[src/rtl/ddr3_mon_pkg.sv]
// Shared types and command decode for the passive DDR3 bank monitor.
package ddr3_mon_pkg;

  // Decoded command on one ck edge.
  typedef enum logic [4:0] {
    CMD_NOP,
    CMD_DES,
    CMD_MRS,
    CMD_REF,
    CMD_SRE,
    CMD_SRX,
    CMD_PRE,
    CMD_PREA,
    CMD_ACT,
    CMD_WR,
    CMD_WRAP,
    CMD_RD,
    CMD_RDAP,
    CMD_PDE,
    CMD_PDX,
    CMD_ZQCL,
    CMD_ZQCS,
    CMD_UNK
  } cmd_t;

  // Violation codes; a lower code has higher priority.
  typedef enum logic [3:0] {
    ERR_NONE,
    ERR_RFC,
    ERR_MRD,
    ERR_ACT,
    ERR_RCD,
    ERR_CLOSED,
    ERR_RAS,
    ERR_REF,
    ERR_UNK
  } err_t;

  // Per-bank row state.
  typedef enum logic [1:0] {
    BANK_IDLE,
    BANK_ACTIVATING,
    BANK_ACTIVE,
    BANK_PRECHARGING
  } bank_state_t;

  // Command truth table. A12 (burst chop) does not change the command class,
  // so it is not an input here. SRX and PDX share a pin pattern and are told
  // apart by whether self-refresh was entered earlier.
  function automatic cmd_t decode_cmd(
    input logic prev_cke,
    input logic cke,
    input logic cs_n,
    input logic ras_n,
    input logic cas_n,
    input logic we_n,
    input logic a10,
    input logic in_sr
  );
    cmd_t       c;
    logic [2:0] rcw;
    rcw = {ras_n, cas_n, we_n};
    c   = CMD_UNK;
    case ({prev_cke, cke})
      2'b11: begin
        if (cs_n) begin
          c = CMD_DES;
        end else begin
          case (rcw)
            3'b000:  c = CMD_MRS;
            3'b001:  c = CMD_REF;
            3'b010:  c = a10 ? CMD_PREA : CMD_PRE;
            3'b011:  c = CMD_ACT;
            3'b100:  c = a10 ? CMD_WRAP : CMD_WR;
            3'b101:  c = a10 ? CMD_RDAP : CMD_RD;
            3'b110:  c = a10 ? CMD_ZQCL : CMD_ZQCS;
            default: c = CMD_NOP;
          endcase
        end
      end
      2'b10: begin
        if (!cs_n && rcw == 3'b001)       c = CMD_SRE;
        else if (cs_n || rcw == 3'b111)   c = CMD_PDE;
        else                              c = CMD_UNK;
      end
      2'b01: begin
        if (cs_n || rcw == 3'b111)        c = in_sr ? CMD_SRX : CMD_PDX;
        else                              c = CMD_UNK;
      end
      default: c = CMD_NOP;  // cke held low: bus is ignored by the DRAM
    endcase
    return c;
  endfunction

  // Anything other than NOP/DES counts as a real command.
  function automatic logic is_valid_cmd(input cmd_t c);
    return (c != CMD_NOP) && (c != CMD_DES);
  endfunction

  // Column accesses, with or without auto-precharge.
  function automatic logic is_rw_cmd(input cmd_t c);
    return (c == CMD_RD) || (c == CMD_RDAP) || (c == CMD_WR) || (c == CMD_WRAP);
  endfunction

endpackage

[src/rtl/ddr3_bank_fsm.sv]
// One DRAM bank: row state, latched row and the tRCD/tRP/tRAS counters.
// All checks use the post-expiry view of the bank so that a command landing
// on the same edge a counter runs out is judged against the settled state.
module ddr3_bank_fsm
  import ddr3_mon_pkg::*;
#(
  parameter int ADDR_BITS = 16,
  parameter int T_RCD     = 5,
  parameter int T_RP      = 5,
  parameter int T_RAS     = 15,
  parameter int CNT_W     = 8
) (
  input  logic                 ck,
  input  logic                 rst,
  input  cmd_t                 cmd,
  input  logic                 hit,
  input  logic [ADDR_BITS-1:0] row_in,
  output bank_state_t          state,
  output logic                 open,
  output logic [ADDR_BITS-1:0] row,
  output logic                 act_err,
  output logic                 rcd_err,
  output logic                 closed_err,
  output logic                 ras_err
);

  bank_state_t          state_reg;
  bank_state_t          state_eff;
  logic [CNT_W-1:0]     rcd_cnt_reg;
  logic [CNT_W-1:0]     rp_cnt_reg;
  logic [CNT_W-1:0]     ras_cnt_reg;
  logic [CNT_W-1:0]     rcd_dec;
  logic [CNT_W-1:0]     rp_dec;
  logic [CNT_W-1:0]     ras_dec;
  logic [ADDR_BITS-1:0] row_reg;
  logic                 pre_hit;
  logic                 close_now;

  // Saturating decrements: the value each counter takes on this edge.
  assign rcd_dec = (rcd_cnt_reg == '0) ? '0 : rcd_cnt_reg - CNT_W'(1);
  assign rp_dec  = (rp_cnt_reg  == '0) ? '0 : rp_cnt_reg  - CNT_W'(1);
  assign ras_dec = (ras_cnt_reg == '0) ? '0 : ras_cnt_reg - CNT_W'(1);

  // Bank state after any counter expiring on this edge.
  always_comb begin
    state_eff = state_reg;
    if (state_reg == BANK_ACTIVATING && rcd_dec == '0)  state_eff = BANK_ACTIVE;
    if (state_reg == BANK_PRECHARGING && rp_dec == '0)  state_eff = BANK_IDLE;
  end

  assign open    = (state_eff == BANK_ACTIVATING) || (state_eff == BANK_ACTIVE);
  assign pre_hit = (cmd == CMD_PRE && hit) || (cmd == CMD_PREA);

  // Explicit precharge closes any open row; auto-precharge only from ACTIVE.
  assign close_now = (pre_hit && open) ||
                     (((cmd == CMD_RDAP) || (cmd == CMD_WRAP)) && hit &&
                      state_eff == BANK_ACTIVE);

  assign act_err    = (cmd == CMD_ACT) && hit && (state_eff != BANK_IDLE);
  assign rcd_err    = is_rw_cmd(cmd) && hit && (state_eff == BANK_ACTIVATING);
  assign closed_err = is_rw_cmd(cmd) && hit &&
                      ((state_eff == BANK_IDLE) || (state_eff == BANK_PRECHARGING));
  assign ras_err    = pre_hit && open && (ras_dec != '0);

  // Bank state, counters and row; violating commands still take effect.
  always_ff @(posedge ck) begin
    if (rst) begin
      state_reg   <= BANK_IDLE;
      rcd_cnt_reg <= '0;
      rp_cnt_reg  <= '0;
      ras_cnt_reg <= '0;
      row_reg     <= '0;
    end else begin
      state_reg   <= state_eff;
      rcd_cnt_reg <= rcd_dec;
      rp_cnt_reg  <= rp_dec;
      ras_cnt_reg <= ras_dec;
      if (cmd == CMD_ACT && hit) begin
        state_reg   <= BANK_ACTIVATING;
        rcd_cnt_reg <= CNT_W'(T_RCD);
        ras_cnt_reg <= CNT_W'(T_RAS);
        row_reg     <= row_in;
      end else if (close_now) begin
        state_reg  <= BANK_PRECHARGING;
        rp_cnt_reg <= CNT_W'(T_RP);
      end
    end
  end

  assign state = state_reg;
  assign row   = row_reg;

endmodule

[src/rtl/ddr3_bank_monitor.sv]
// Passive DDR3 command-bus monitor: decodes commands, tracks every bank and
// reports the highest-priority timing/protocol violation each cycle.
module ddr3_bank_monitor
  import ddr3_mon_pkg::*;
#(
  parameter int BA_BITS   = 3,
  parameter int ADDR_BITS = 16,
  parameter int T_RCD     = 5,
  parameter int T_RP      = 5,
  parameter int T_RAS     = 15,
  parameter int T_RFC     = 44,
  parameter int T_MRD     = 4,
  parameter int CNT_W     = 8
) (
  input  logic                    ck,
  input  logic                    rst,
  input  logic                    cke,
  input  logic                    cs_n,
  input  logic                    ras_n,
  input  logic                    cas_n,
  input  logic                    we_n,
  input  logic [BA_BITS-1:0]      ba,
  input  logic [ADDR_BITS-1:0]    addr,
  output cmd_t                    cmd,
  output logic                    cmd_valid,
  output logic [(2**BA_BITS)-1:0] bank_open,
  output logic [ADDR_BITS-1:0]    open_row,
  input  logic [BA_BITS-1:0]      query_ba,
  output logic                    err_valid,
  output err_t                    err_code,
  output logic [BA_BITS-1:0]      err_bank
);

  localparam int NUM_BANKS = 2**BA_BITS;

  logic                 prev_cke_reg;
  logic                 in_sr_reg;
  logic [CNT_W-1:0]     rfc_cnt_reg;
  logic [CNT_W-1:0]     mrd_cnt_reg;
  logic [CNT_W-1:0]     rfc_dec;
  logic [CNT_W-1:0]     mrd_dec;
  cmd_t                 cmd_reg;
  logic                 cmd_valid_reg;
  logic                 err_valid_reg;
  err_t                 err_code_reg;
  logic [BA_BITS-1:0]   err_bank_reg;
  err_t                 err_code_next;
  logic [BA_BITS-1:0]   err_bank_next;

  cmd_t                 cmd_now;
  logic                 valid_now;
  logic [NUM_BANKS-1:0] act_vec;
  logic [NUM_BANKS-1:0] rcd_vec;
  logic [NUM_BANKS-1:0] closed_vec;
  logic [NUM_BANKS-1:0] ras_vec;
  logic [NUM_BANKS-1:0] open_vec;
  bank_state_t          st_arr  [NUM_BANKS];
  logic [ADDR_BITS-1:0] row_arr [NUM_BANKS];

  // Lowest set index, used to pick the reported bank for multi-bank errors.
  function automatic logic [BA_BITS-1:0] lowest_set(input logic [NUM_BANKS-1:0] v);
    logic [BA_BITS-1:0] idx;
    idx = '0;
    for (int i = NUM_BANKS - 1; i >= 0; i--) begin
      if (v[i]) idx = BA_BITS'(i);
    end
    return idx;
  endfunction

  assign cmd_now   = decode_cmd(prev_cke_reg, cke, cs_n, ras_n, cas_n, we_n,
                                addr[10], in_sr_reg);
  assign valid_now = is_valid_cmd(cmd_now);

  assign rfc_dec = (rfc_cnt_reg == '0) ? '0 : rfc_cnt_reg - CNT_W'(1);
  assign mrd_dec = (mrd_cnt_reg == '0) ? '0 : mrd_cnt_reg - CNT_W'(1);

  generate
    for (genvar gi = 0; gi < NUM_BANKS; gi++) begin : g_bank
      ddr3_bank_fsm #(
        .ADDR_BITS (ADDR_BITS),
        .T_RCD     (T_RCD),
        .T_RP      (T_RP),
        .T_RAS     (T_RAS),
        .CNT_W     (CNT_W)
      ) u_bank (
        .ck         (ck),
        .rst        (rst),
        .cmd        (cmd_now),
        .hit        (ba == BA_BITS'(gi)),
        .row_in     (addr),
        .state      (st_arr[gi]),
        .open       (open_vec[gi]),
        .row        (row_arr[gi]),
        .act_err    (act_vec[gi]),
        .rcd_err    (rcd_vec[gi]),
        .closed_err (closed_vec[gi]),
        .ras_err    (ras_vec[gi])
      );
      assign bank_open[gi] = (st_arr[gi] == BANK_ACTIVATING) ||
                             (st_arr[gi] == BANK_ACTIVE);
    end
  endgenerate

  assign open_row = row_arr[query_ba];

  // Error priority encoder: the lowest code present this edge wins.
  always_comb begin
    err_code_next = ERR_NONE;
    err_bank_next = ba;
    if (valid_now && rfc_dec != '0) begin
      err_code_next = ERR_RFC;
    end else if (valid_now && mrd_dec != '0) begin
      err_code_next = ERR_MRD;
    end else if (|act_vec) begin
      err_code_next = ERR_ACT;
      err_bank_next = lowest_set(act_vec);
    end else if (|rcd_vec) begin
      err_code_next = ERR_RCD;
      err_bank_next = lowest_set(rcd_vec);
    end else if (|closed_vec) begin
      err_code_next = ERR_CLOSED;
      err_bank_next = lowest_set(closed_vec);
    end else if (|ras_vec) begin
      err_code_next = ERR_RAS;
      err_bank_next = lowest_set(ras_vec);
    end else if (cmd_now == CMD_REF && |open_vec) begin
      err_code_next = ERR_REF;
      err_bank_next = lowest_set(open_vec);
    end else if (cmd_now == CMD_UNK) begin
      err_code_next = ERR_UNK;
    end
  end

  // Decode register, global tRFC/tMRD counters, self-refresh tracking and error outputs.
  always_ff @(posedge ck) begin
    if (rst) begin
      prev_cke_reg  <= 1'b1;
      in_sr_reg     <= 1'b0;
      rfc_cnt_reg   <= '0;
      mrd_cnt_reg   <= '0;
      cmd_reg       <= CMD_NOP;
      cmd_valid_reg <= 1'b0;
      err_valid_reg <= 1'b0;
      err_code_reg  <= ERR_NONE;
      err_bank_reg  <= '0;
    end else begin
      prev_cke_reg <= cke;
      if (cmd_now == CMD_SRE)      in_sr_reg <= 1'b1;
      else if (cmd_now == CMD_SRX) in_sr_reg <= 1'b0;
      rfc_cnt_reg   <= (cmd_now == CMD_REF) ? CNT_W'(T_RFC) : rfc_dec;
      mrd_cnt_reg   <= (cmd_now == CMD_MRS) ? CNT_W'(T_MRD) : mrd_dec;
      cmd_reg       <= cmd_now;
      cmd_valid_reg <= valid_now;
      err_valid_reg <= (err_code_next != ERR_NONE);
      err_code_reg  <= err_code_next;
      err_bank_reg  <= err_bank_next;
    end
  end

  assign cmd       = cmd_reg;
  assign cmd_valid = cmd_valid_reg;
  assign err_valid = err_valid_reg;
  assign err_code  = err_code_reg;
  assign err_bank  = err_bank_reg;

endmodule

[config.mk]
export PLATFORM = asap7
export DESIGN_NAME = ddr3_bank_monitor
export DESIGN_NICKNAME = d
export VERILOG_FILES = /design/src/rtl/ddr3_mon_pkg.sv /design/src/rtl/ddr3_bank_fsm.sv /design/src/rtl/ddr3_bank_monitor.sv
export SDC_FILE = /design/constraint.sdc
export NUM_CORES = 1
export LEC_CHECK = 0
export BUFFER_PORTS_ARGS = -buffer_cell BUFx2_ASAP7_75t_R
export CORE_UTILIZATION = 58
export CORNER = TC
export CTS_BUF_LIST = BUFx4_ASAP7_75t_R BUFx8_ASAP7_75t_R
export CTS_CLUSTER_DIAMETER = 8
export DETAILED_ROUTE_END_ITERATION = 16
export MAX_ROUTING_LAYER = M5
export PLACE_DENSITY = 0.8
export RECOVER_POWER = 25
export SLEW_MARGIN = 20
export SYNTH_ARGS = -nofsm -noshare
export SYNTH_HDL_FRONTEND = slang
export SYNTH_SLANG_ARGS = --single-unit
[constraint.sdc]
# times in ps, capacitances in fF
create_clock -name ck -period 440 [get_ports ck]
set_clock_uncertainty 15 [all_clocks]
set_input_delay 66 -clock ck [delete_from_list [all_inputs] [get_ports ck]]
set_output_delay 66 -clock ck [all_outputs]
set_load 1 [all_outputs]
==> results.tsv, run 1 <==
metric	value	unit
Yosys cell types	43	
WL M3	2.70	mm
post-route design area	298	µm²
Setup WS post-layout	8.55	ps
Slew Limit Fails	0	
# clock sinks	368	
minimum clock period	431	ps
first-pass GRT wire length	8.65	mm
IO Count	67	
WS Path Type	flop to flop	
Clock Latency Late Sink	89	ps
Die H	23.7	µm
Placer Congestion	0.627	
# port buffers	66	
flop2flop setup slack	9	ps
CTS tree	done	
nets	2293	
HP Start	addr[15]	
Worst Path Required	506	ps
largest net degree at the start of global routing	74	
number of global-route vias before repair	18000	
Worst VDD drop	5570	µV
Power per Cell Area	13000	nW/µm²
Hold Path Cell Cnt	2	
Final Cycle Share	98.1	%
H-Tree Depth	2	
Final Util	63.7	%
Worst EP arrival	498	ps
CP delay by family, top	simple AND/OR/NAND/NOR gates	
CP Buf/Inv Count	3	
Vias	19700	
Worst Reg-to-Reg Cells	9	
sequential fraction of the synthesis area	39.2	%
Post-Syn Area	274	µm²
Layout Cells excl Fill	2456	
first drt pass iteration count	6	
HPWL after detailed placement	3.74	mm
worst-path maximum fanout	31	
Die Area	563	µm²
flops & latches, synth	368	
hold path endpoint	g_bank[5].u_bank.row[15]$_SDFFE_PP0P_	
final WL	5.36	mm
core box area	468	µm²
antenna cells	0	
Slowest cell on crit path	DFFHQNx2	
Worst-path clk slew	16	ps
max cap viols	0	
Cell Chain, Critical Path	OR4x1, AO21x1, NAND2x2, AND5x2, BUFx2, BUFx6f, AO221x1, INVx1, OA21x2	
DR WL M4	523	µm
share of layout cells above drive strength 1	33.6	%
slowest cell delay on critical path	81	ps
commonest non-fill, non-tap cells in the layout	DFFHQNx1 (367), NAND2x1 (213), OA211x2 (211)	
Via density	8.01	
pre-CTS WS	-20.7	ps
syn_nets	2175	
FMAX	2320	MHz
fill count	2339	
placed cell count	2366	
most common cell after layout, fill and taps aside	DFFHQNx1	
crit start category	flop	
Critical Path End Type	flop	
CTS root buffer	BUFx8	
Max clock buf depth	3	
Synth Flop Type	DFFHQNx1	
r2r startpoint	prev_cke_reg$_SDFF_PP1_	
# rows	80	
WL M2	2.01	mm
Synth async-reset ratio	0	%
cts bufs inserted	45	
relative slew slack	52.0	%
Area after DPL	285	µm²
RSZ-0062 raised after global routing	false	
RR Endpoint	g_bank[2].u_bank.rcd_cnt_reg[3]$_SDFF_PP0_	
final setup vio count	0	
Routed Antenna Nets	0	
Initial Utilization	58.6	%
Syn Inst Count	2146	
worst slew pin tran	154	ps
Syn. warnings	1	
routed len/inst	2.18	µm
grt ovf	0	
Total GRT Usage	14.8	%
DIE WIDTH	23.7	µm
Area Growth Syn to Fin	8.82	%
Fin. Hold Viols	0	
run status	completed	
Starting DRT DRC Count	454	
hold crit path type	input port to flop	
syn avg cell area	0.128	µm²
max FFs per register	128	
number of remaining DRC errors	0	
Tot Pwr	3.87	mW
Static Leakage	280	nW
## worst max-delay path by stage
stage | from | endpoint | slack [ps] | depth (start not counted)
finish | prev_cke_reg$_SDFF_PP1_ | g_bank[2].u_bank.rcd_cnt_reg[3]$_SDFF_PP0_ | 9 | 9
global route | g_bank[2].u_bank.rcd_cnt_reg[0]$_SDFF_PP0_ | bank_open[2] | 0.2 | 7
CTS | g_bank[2].u_bank.rcd_cnt_reg[0]$_SDFF_PP0_ | bank_open[2] | 2 | 7
detailed placement | cas_n | err_valid$_SDFF_PP0_ | -21 | 11
global placement | cas_n | err_valid$_SDFF_PP0_ | -12 | 11
floorplan | we_n | g_bank[5].u_bank.row[11]$_SDFFE_PP0P_ | 0.8 | 12
## synth_stat cells (all sizes together) (2+ instances only)
cell	number	share of area, %
AO32	14	0.60
AOI221	2	0.15
OA211	211	9.0
NAND3	7	0.41
XOR2	21	1.2
OR5	3	0.13
OA21	120	4.5
AO21	167	5.3
AND4	64	2.4
OA33	2	0.11
OR4	20	0.77
OR3	41	1.3
XNOR2	36	2.1
AO22	2	0.096
NOR2	123	3.9
DFFHQN	368	39
OAI21	26	1.1
BUF	108	3.0
AND5	15	0.70
AND2	93	3.0
AND3	157	5.0
AOI21	95	4.0
AO221	5	0.27
AOI211	7	0.45
OR2	13	0.42
NAND2	214	6.9
NOR3	6	0.35
INV	201	3.2
## worst register-to-register path, stage delays in order (launching register included)
cell and delay, ps:
DFFHQNx2 81, OR4x1 48, AO21x1 32, NAND2x2 24
AND5x2 60, BUFx2 44, BUFx6f 39, AO221x1 52
INVx1 13, OA21x2 18
## report_power, final
part           internal [mW]  total (mW)  switching (mW)
clock network          0.495       0.854           0.359
registers               1.30        1.47           0.176
logic                  0.793        1.54           0.747
## cell type report
class | instances | area, µm² | area share, %
clock inverter | 7 | 0.569 | 0.191
inverter | 201 | 8.86 | 2.97
timing repair buffer | 179 | 15.8 | 5.30
tap | 160 | 4.67 | 1.57
sequential | 368 | 107 | 36.0
clock buffer | 72 | 11.4 | 3.81
multi-input combinational | 1469 | 149 | 50.1
## timing repair
| item | CTS | global route |
|---|---|---|
| setup buffers | 2 | 8 |
| pin swaps | 2 | 5 |
| setup endpoints to repair | 1 | 6 |
| hold endpoints to repair | 6 | 0 |
| resized for setup | 3 | 3 |
| hold buffers | 1 | 0 |
## cells by family (layout without fill, tap and decap cells)
family,count (synthesis),count (layout),synth area share (%)
simple gates,756,756,25.3
compound gates,656,656,25.9
flops,368,368,39.2
buf+inv,309,459,6.25
xor+xnor,57,57,3.34
## layer usage
metal	global-route usage, %	part of all wire (%)
M7	-	0
M6	-	0
M5	1.97	2.2
M4	2.56	9.8
M3	23.8	50
M2	26.7	38
## metrics by stage
step                      TNS [ps]  hold slack [ps]
after detailed placement      -216             41.4
after global routing             0            0.356
after floorplan                  0             37.5
final                            0             5.43
after global placement       -46.5             39.1
after CTS                        0             1.79
(Power assumes the default switching activity.)
==> run 2: changes to the inputs <==
Settings changed: CORE_UTILIZATION 58 to 60, PLACE_DENSITY 0.8 to 0.79, SYNTH_HIERARCHICAL from default to 1, SYNTH_MINIMUM_KEEP_SIZE from default to 0.
Clock period 440 ps to 530 ps, I/O delays scaled along.
==> results.tsv, run 2 <==
metric	value	unit	change
final WL	6.23	mm	was 5.36 mm
top cell type's share of synthesized area	35.7	%	was 39.2%
grt ovf	0		unchanged
Setup WS post-layout	-10.1	ps	was 8.55 ps
Initial Utilization	60.8	%	was 58.6%
Multi-input gate area	167	µm²	was 149 µm²
syn_nets	2523		was 2,175
Worst VDD drop	5240	µV	was 5570 µV
simple-gate share of the synthesized area	28.1	%	was 25.3%
Post-CTS Hold Buffers	0		was 1
Max clock buf depth	3		unchanged
largest family of logic cells by synthesized area	simple AND/OR/NAND/NOR gates		was compound AO/OA/AOI/OAI gates
max FFs per register	128		unchanged
synth top area cells	DFFHQNx1 (36%), OA211x2 (8.9%), INVx1 (5.6%)		was DFFHQNx1 (39%), OA211x2 (9.0%), NAND2x1 (6.8%)
H-Tree Depth	2		unchanged
switch share	33.6	%	was 33.1%
Worst-path clk slew	16	ps	about the same
antenna cells	0		unchanged
most used cell along the critical path	OR4x1		
run status	finished with violations		was completed
Register Area	107	µm²	about the same
combinational share of power	40.9	%	was 39.8%
Clock Latency Late Sink	90	ps	was 89 ps
CTS root buffer	BUFx8		unchanged
Cell Chain, Critical Path	NOR2x1, AND4x1, AO21x1, AOI21x1, INVx4, BUFx6f, BUFx6f, OR3x1, AND5x2, AND2x4, OR4x1, OR2x6, NOR3x2, INVx2, OR4x1, OR4x1, OAI21x1, OA31x2		was OR4x1, AO21x1, NAND2x2, AND5x2, BUFx2, BUFx6f, AO221x1, INVx1, OA21x2
first drt pass iteration count	4		was 6
cell taking the most area after synthesis	DFFHQNx1		unchanged
Placer Congestion	0.634		was 0.627
minimum clock period	540	ps	was 431 ps
max cap viols	0		unchanged
Setup TNS	-21.9	ps	was 0 ps
Post-Syn Area	301	µm²	was 274 µm²
final setup vio count	4		was 0
Via density	7.79		was 8.01
adder-cell share of the synthesized area	0	%	unchanged
relative slew slack	17.5	%	was 52.0%
highest routed layer	M5		unchanged
first-pass GRT wire length	9.82	mm	was 8.65 mm
HPWL after detailed placement	4.40	mm	was 3.74 mm
Die Area	595	µm²	was 563 µm²
share of total power in the clock network	21.7	%	was 22.1%
Slowest cell on crit path	DFFHQNx1		was DFFHQNx2
FMAX	1850	MHz	was 2320 MHz
CTS tree	done		unchanged
Synth async-reset ratio	0	%	unchanged
Starting DRT DRC Count	527		was 454
largest net degree at the start of global routing	66		was 74
sequential fraction of the synthesis area	35.7	%	was 39.2%
# clock sinks	368		unchanged
# rows	82		was 80
Critical Path End Type	flop		unchanged
Slew Limit Fails	0		unchanged
DIE WIDTH	24.4	µm	was 23.7 µm
Yosys cell types	41		was 43
DR WL M4	669	µm	was 523 µm
most common cell after layout, fill and taps aside	INVx1		was DFFHQNx1
Power per Cell Area	10500	nW/µm²	was 13,000 nW/µm²
worst-path maximum fanout	5		was 31
Area Growth Syn to Fin	9.33	%	was 8.82%
worst slew pin tran	264	ps	was 154 ps
sequential power share	37.4	%	was 38.1%
RSZ-0062 raised after global routing	true		was false
hold crit path type	input port to flop		unchanged
slowest cell delay on critical path	64	ps	was 81 ps
Worst Path Required	589	ps	was 506 ps
compound-gate portion of the synthesized area	23.4	%	was 25.9%
IO Count	67		unchanged
WL M2	2.25	mm	was 2.01 mm
WS Path Type	flop to flop		unchanged
pre-CTS WS	-70.8	ps	was -20.7 ps
top-count cell post-synth	INVx1		was DFFHQNx1
synth cell count leaders	INVx1 (387), DFFHQNx1 (368), OA211x2 (230)		was DFFHQNx1 (368), NAND2x1 (213), OA211x2 (211)
Syn. warnings	40		was 1
Total GRT Usage	16.3	%	was 14.8%
failing checks	negative setup slack		
syn avg cell area	0.121	µm²	was 0.128 µm²
Static Leakage	312	nW	was 280 nW
Psw	1.16	mW	was 1.28 mW
XOR/XNOR Fraction of Synth Area	3.63	%	was 3.34%
Fin. Hold Viols	0		unchanged
commonest non-fill, non-tap cells in the layout	INVx1 (389), DFFHQNx1 (368), OA211x2 (230)		was DFFHQNx1 (367), NAND2x1 (213), OA211x2 (211)
fill count	2540		was 2,339
routed len/inst	2.19	µm	was 2.18 µm
# port buffers	66		unchanged
Vias	22200		was 19,700
nets	2672		was 2,293
core box area	495	µm²	was 468 µm²
Synth Flop Type	DFFHQNx1		unchanged
flops & latches, synth	368		unchanged
cts bufs inserted	46		was 45
CP Buf/Inv Count	4		was 3
Worst EP arrival	599	ps	was 498 ps
number of remaining DRC errors	0		unchanged
CP delay by family, top	simple AND/OR/NAND/NOR gates		unchanged
Final Cycle Share	102	%	was 98.1%
Routed Antenna Nets	0		unchanged
number of global-route vias before repair	20400		was 18,000
crit start category	flop		unchanged
Syn Inst Count	2494		was 2,146
share of layout cells above drive strength 1	35.1	%	was 33.6%
cell internal pwr	2.29	mW	was 2.59 mW
WL M3	3.16	mm	was 2.70 mm
Die H	24.4	µm	was 23.7 µm
[run 2: cell types whose count changed in the layout (fill, tap and decap cells not counted), sizes merged, moves of 9 or more]
cell	delta
OA211	+19
OR2	+25
OA21	-9
BUF	+40
AND5	+11
AND3	-12
AO21	-35
AO32	-9
AND4	+19
OR3	+115
NAND2	-58
XNOR2	+17
AND2	+44
INV	+209
[run 2: worst paths after layout]
kind / startpoint / depth (start not counted) / slack, ps / end
worst min register to register: g_bank[0].u_bank/rcd_cnt_reg[7]$_SDFF_PP0_ / 1 / 43 / g_bank[0].u_bank/rcd_cnt_reg[7]$_SDFF_PP0_
worst max-delay path: prev_cke_reg$_SDFF_PP1_ / 18 / -10 / err_valid$_SDFF_PP0_
worst min-delay path: ba[1] / 2 / 13 / err_bank[1]$_SDFF_PP0_
worst max register to register: prev_cke_reg$_SDFF_PP1_ / 18 / -10 / err_valid$_SDFF_PP0_
[run 2: cells by family after synthesis]
family | Yosys count
AND/OR/NAND/NOR | 907
AO/OA/AOI/OAI | 630
buffers and inverters | 521
flip-flops | 368
XOR/XNOR | 68
[run 2: area by class of cell]
| cell class | instances | share of cell area, % |
|---|---|---|
| Clock inverter | 13 | 0.297 |
| Timing Repair inverter | 1 | 0.0266 |
| Multi-Input combinational cell | 1605 | 50.8 |
| Timing Repair Buffer | 218 | 5.71 |
| Tap cell | 164 | 1.45 |
| Sequential cell | 368 | 32.6 |
| Clock buffer | 73 | 3.62 |
| Inverter | 403 | 5.45 |
[run 2: per-layer routing]
layer,vias up,GRT usage (%)
M7,-,-
M6,0,-
M5,0,2.18
M4,136,2.57
M3,1290,26.8
M2,11900,28.8
M1,8833,-
[run 2: power groups by stage]
stage	sequential (mW)	clock [mW]	combinational (mW)
after detailed placement	1.31	0	1.39
after global routing	1.30	0.779	1.47
after CTS	1.29	0.750	1.41
final	1.29	0.748	1.41
after floorplan	1.28	0	1.29
after global placement	1.31	0	1.37
[run 2: what timing repair did]
| action | 4_1_cts | 5_1_grt |
|---|---|---|
| gates cloned | 2 | 0 |
| setup endpoints to repair | 4 | 5 |
| pin swaps | 16 | 3 |
| gates resized for setup | 11 | 2 |
| setup buffers | 14 | 0 |
[run 2: per-stage QoR]
| stage | area (µm²) | power, mW | cells | utilization [%] | hold slack [ps] |
|---|---|---|---|---|---|
| global route | 329 | 3.55 | 2845 | 66.5 | 8.03 |
| CTS | 329 | 3.44 | 2843 | 66.5 | 7.97 |
| floorplan | 303 | 2.57 | 2494 | - | 40.2 |
| finish | 329 | 3.45 | 2845 | 66.5 | 12.7 |
| global placement | 314 | 2.68 | 2741 | 63.5 | 42.4 |
| detailed placement | 314 | 2.71 | 2741 | 63.5 | 43.9 |
==> run 3: changes to the inputs <==
==> constraint.sdc (replaced) <==
# times in ps, capacitances in fF
create_clock -name ck -period 530 [get_ports ck]
set_clock_uncertainty 15 [all_clocks]
set_input_delay 26.5 -clock ck [delete_from_list [all_inputs] [get_ports ck]]
set_output_delay 26.5 -clock ck [all_outputs]
set_load 1 [all_outputs]
==> results.tsv, run 3 (same netlist as run 2, synthesis figures left out) <==
metric	value	unit	change
share of layout cells above drive strength 1	35.1	%	about the same
first-pass GRT wire length	10.1	mm	was 9.82 mm
grt ovf	0		unchanged
Vias	22700		was 22,200
HPWL after detailed placement	4.39	mm	was 4.40 mm
minimum clock period	548	ps	was 540 ps
max FFs per register	128		unchanged
CP Buf/Inv Count	3		was 4
most common cell after layout, fill and taps aside	INVx1		unchanged
cell internal pwr	2.24	mW	was 2.29 mW
Worst EP arrival	604	ps	was 599 ps
Layout Cells excl Fill	2847		was 2,845
CTS tree	done		unchanged
fill count	2560		was 2,540
Fin. Hold Viols	0		unchanged
Via density	7.98		was 7.79
nets	2680		was 2,672
Routed Antenna Nets	0		unchanged
# rows	82		unchanged
Die H	24.4	µm	unchanged
core box area	495	µm²	unchanged
Final Util	66.0	%	was 66.5%
Slowest cell on crit path	DFFHQNx1		unchanged
relative slew slack	30.4	%	was 17.5%
RSZ-0062 raised after global routing	true		unchanged
Starting DRT DRC Count	610		was 527
Placer Congestion	0.676		was 0.634
CP delay by family, top	simple AND/OR/NAND/NOR gates		unchanged
Initial Utilization	60.8	%	unchanged
number of remaining DRC errors	0		unchanged
slowest cell delay on critical path	54	ps	was 64 ps
antenna cells	0		unchanged
crit start category	flop		unchanged
number of global-route vias before repair	20600		was 20,400
run status	finished with violations		unchanged
Die Area	595	µm²	unchanged
first drt pass iteration count	4		unchanged
Total GRT Usage	16.8	%	was 16.3%
Worst-path clk slew	16	ps	about the same
routed len/inst	2.27	µm	was 2.19 µm
# clock sinks	368		unchanged
hold crit path type	input port to flop		unchanged
cts bufs inserted	45		was 46
final setup vio count	3		was 4
H-Tree Depth	2		unchanged
Critical Path End Type	flop		unchanged
Static Leakage	307	nW	was 312 nW
share of total power in the clock network	20.3	%	was 21.7%
Min Hold Slack	5.35	ps	was 12.7 ps
largest net degree at the start of global routing	97		was 66
max cap viols	0		unchanged
Worst VDD drop	3930	µV	was 5240 µV
Max clock buf depth	3		unchanged
commonest non-fill, non-tap cells in the layout	INVx1 (381), DFFHQNx1 (368), OA211x2 (230)		was INVx1 (389), DFFHQNx1 (368), OA211x2 (230)
# port buffers	66		unchanged
Area Growth Syn to Fin	8.59	%	was 9.33%
CTS root buffer	BUFx8		unchanged
FMAX	1830	MHz	was 1850 MHz
Slew Limit Fails	0		unchanged
worst-path maximum fanout	6		was 5
final WL	6.47	mm	was 6.23 mm
placed cell count	2702		was 2,741
WS Path Type	flop to flop		unchanged
most used cell along the critical path	OR4x1		unchanged
Cell Chain, Critical Path	BUFx3, XNOR2x2, AO21x1, AOI21x1, INVx2, OR3x1, AND5x1, AND2x2, OR4x1, OR2x6, NOR3x2, INVx2, OR4x1, OR4x1, OAI21x1, OA31x2		was NOR2x1, AND4x1, AO21x1, AOI21x1, INVx4, BUFx6f, BUFx6f, OR3x1, AND5x2, AND2x4, OR4x1, OR2x6, NOR3x2, INVx2, OR4x1, OR4x1, OAI21x1, OA31x2
sequential power share	38.1	%	was 37.4%
failing checks	negative setup slack		unchanged
DIE WIDTH	24.4	µm	unchanged
Final Cycle Share	103	%	was 102%
switch share	33.8	%	was 33.6%
pre-CTS WS	-14.5	ps	was -70.8 ps
Psw	1.14	mW	was 1.16 mW
Setup WS post-layout	-17.7	ps	was -10.1 ps
Power per Cell Area	10400	nW/µm²	was 10,500 nW/µm²
combinational share of power	41.7	%	was 40.9%
IO Count	67		unchanged
Clock Latency Late Sink	87	ps	was 90 ps
worst slew pin tran	223	ps	was 264 ps
Worst Path Required	587	ps	was 589 ps
run 3: repair_timing:
action	in CTS	in global routing
setup buffers	8	6
pin swaps	6	17
endpoints found under the hold margin	147	1
cloned	3	0
resized for setup	3	8
hold buffers	47	1
setup endpoints to repair	2	6
run 3: tightest hold or removal path, stage by stage:
cell,delay (ps)
BUFx2,13
BUFx2,25
OR3x1,18
OA211x2,22
run 3: metrics by stage:
stage | instance area (µm²) | setup TNS (ps) | power, mW
CTS | 326 | -24.6 | 3.38
finish | 327 | -36.1 | 3.38
global placement | 310 | -15.4 | 2.67
floorplan | 302 | -60.1 | 2.56
detailed placement | 310 | -22.0 | 2.70
global route | 327 | -88.0 | 3.49
run 3: final timing paths:
kind,cells after the start,endpoint,from,slack [ps]
hold reg to reg,1,g_bank[0].u_bank/rcd_cnt_reg[7]$_SDFF_PP0_,g_bank[0].u_bank/rcd_cnt_reg[7]$_SDFF_PP0_,44
setup reg to reg,16,err_valid$_SDFF_PP0_,prev_cke_reg$_SDFF_PP1_,-18
hold / removal,4,g_bank[6].u_bank/row[6]$_SDFFE_PP0P_,addr[6],5
setup / recovery,16,err_valid$_SDFF_PP0_,prev_cke_reg$_SDFF_PP1_,-18
run 3: area by class of cell:
class	count	area [µm²]	area share, %
multi-input cells	1605	166	50.9
flip-flops and latches	368	107	32.8
repair buffers	225	18.7	5.73
inverters	403	18.0	5.52
clock buffers	66	10.6	3.24
well taps	164	4.78	1.46
clock inverters	13	0.860	0.263
repair inverters	3	0.204	0.0624
run 3: routing by layer:
metal / routed length (µm) / global-route usage [%]
M2: 2350 / 30.2
M3: 3190 / 26.8
M4: 770 / 3.20
M5: 153 / 2.44
M6: 0 / -
M7: 0 / -
run 3: power groups by stage:
| stage | Clock, mW | Sequential, mW | Combinational (mW) |
|---|---|---|---|
| detailed placement | 0 | 1.31 | 1.39 |
| floorplan | 0 | 1.28 | 1.29 |
| CTS | 0.689 | 1.29 | 1.40 |
| global route | 0.717 | 1.30 | 1.47 |
| global placement | 0 | 1.31 | 1.36 |
| finish | 0.686 | 1.29 | 1.41 |
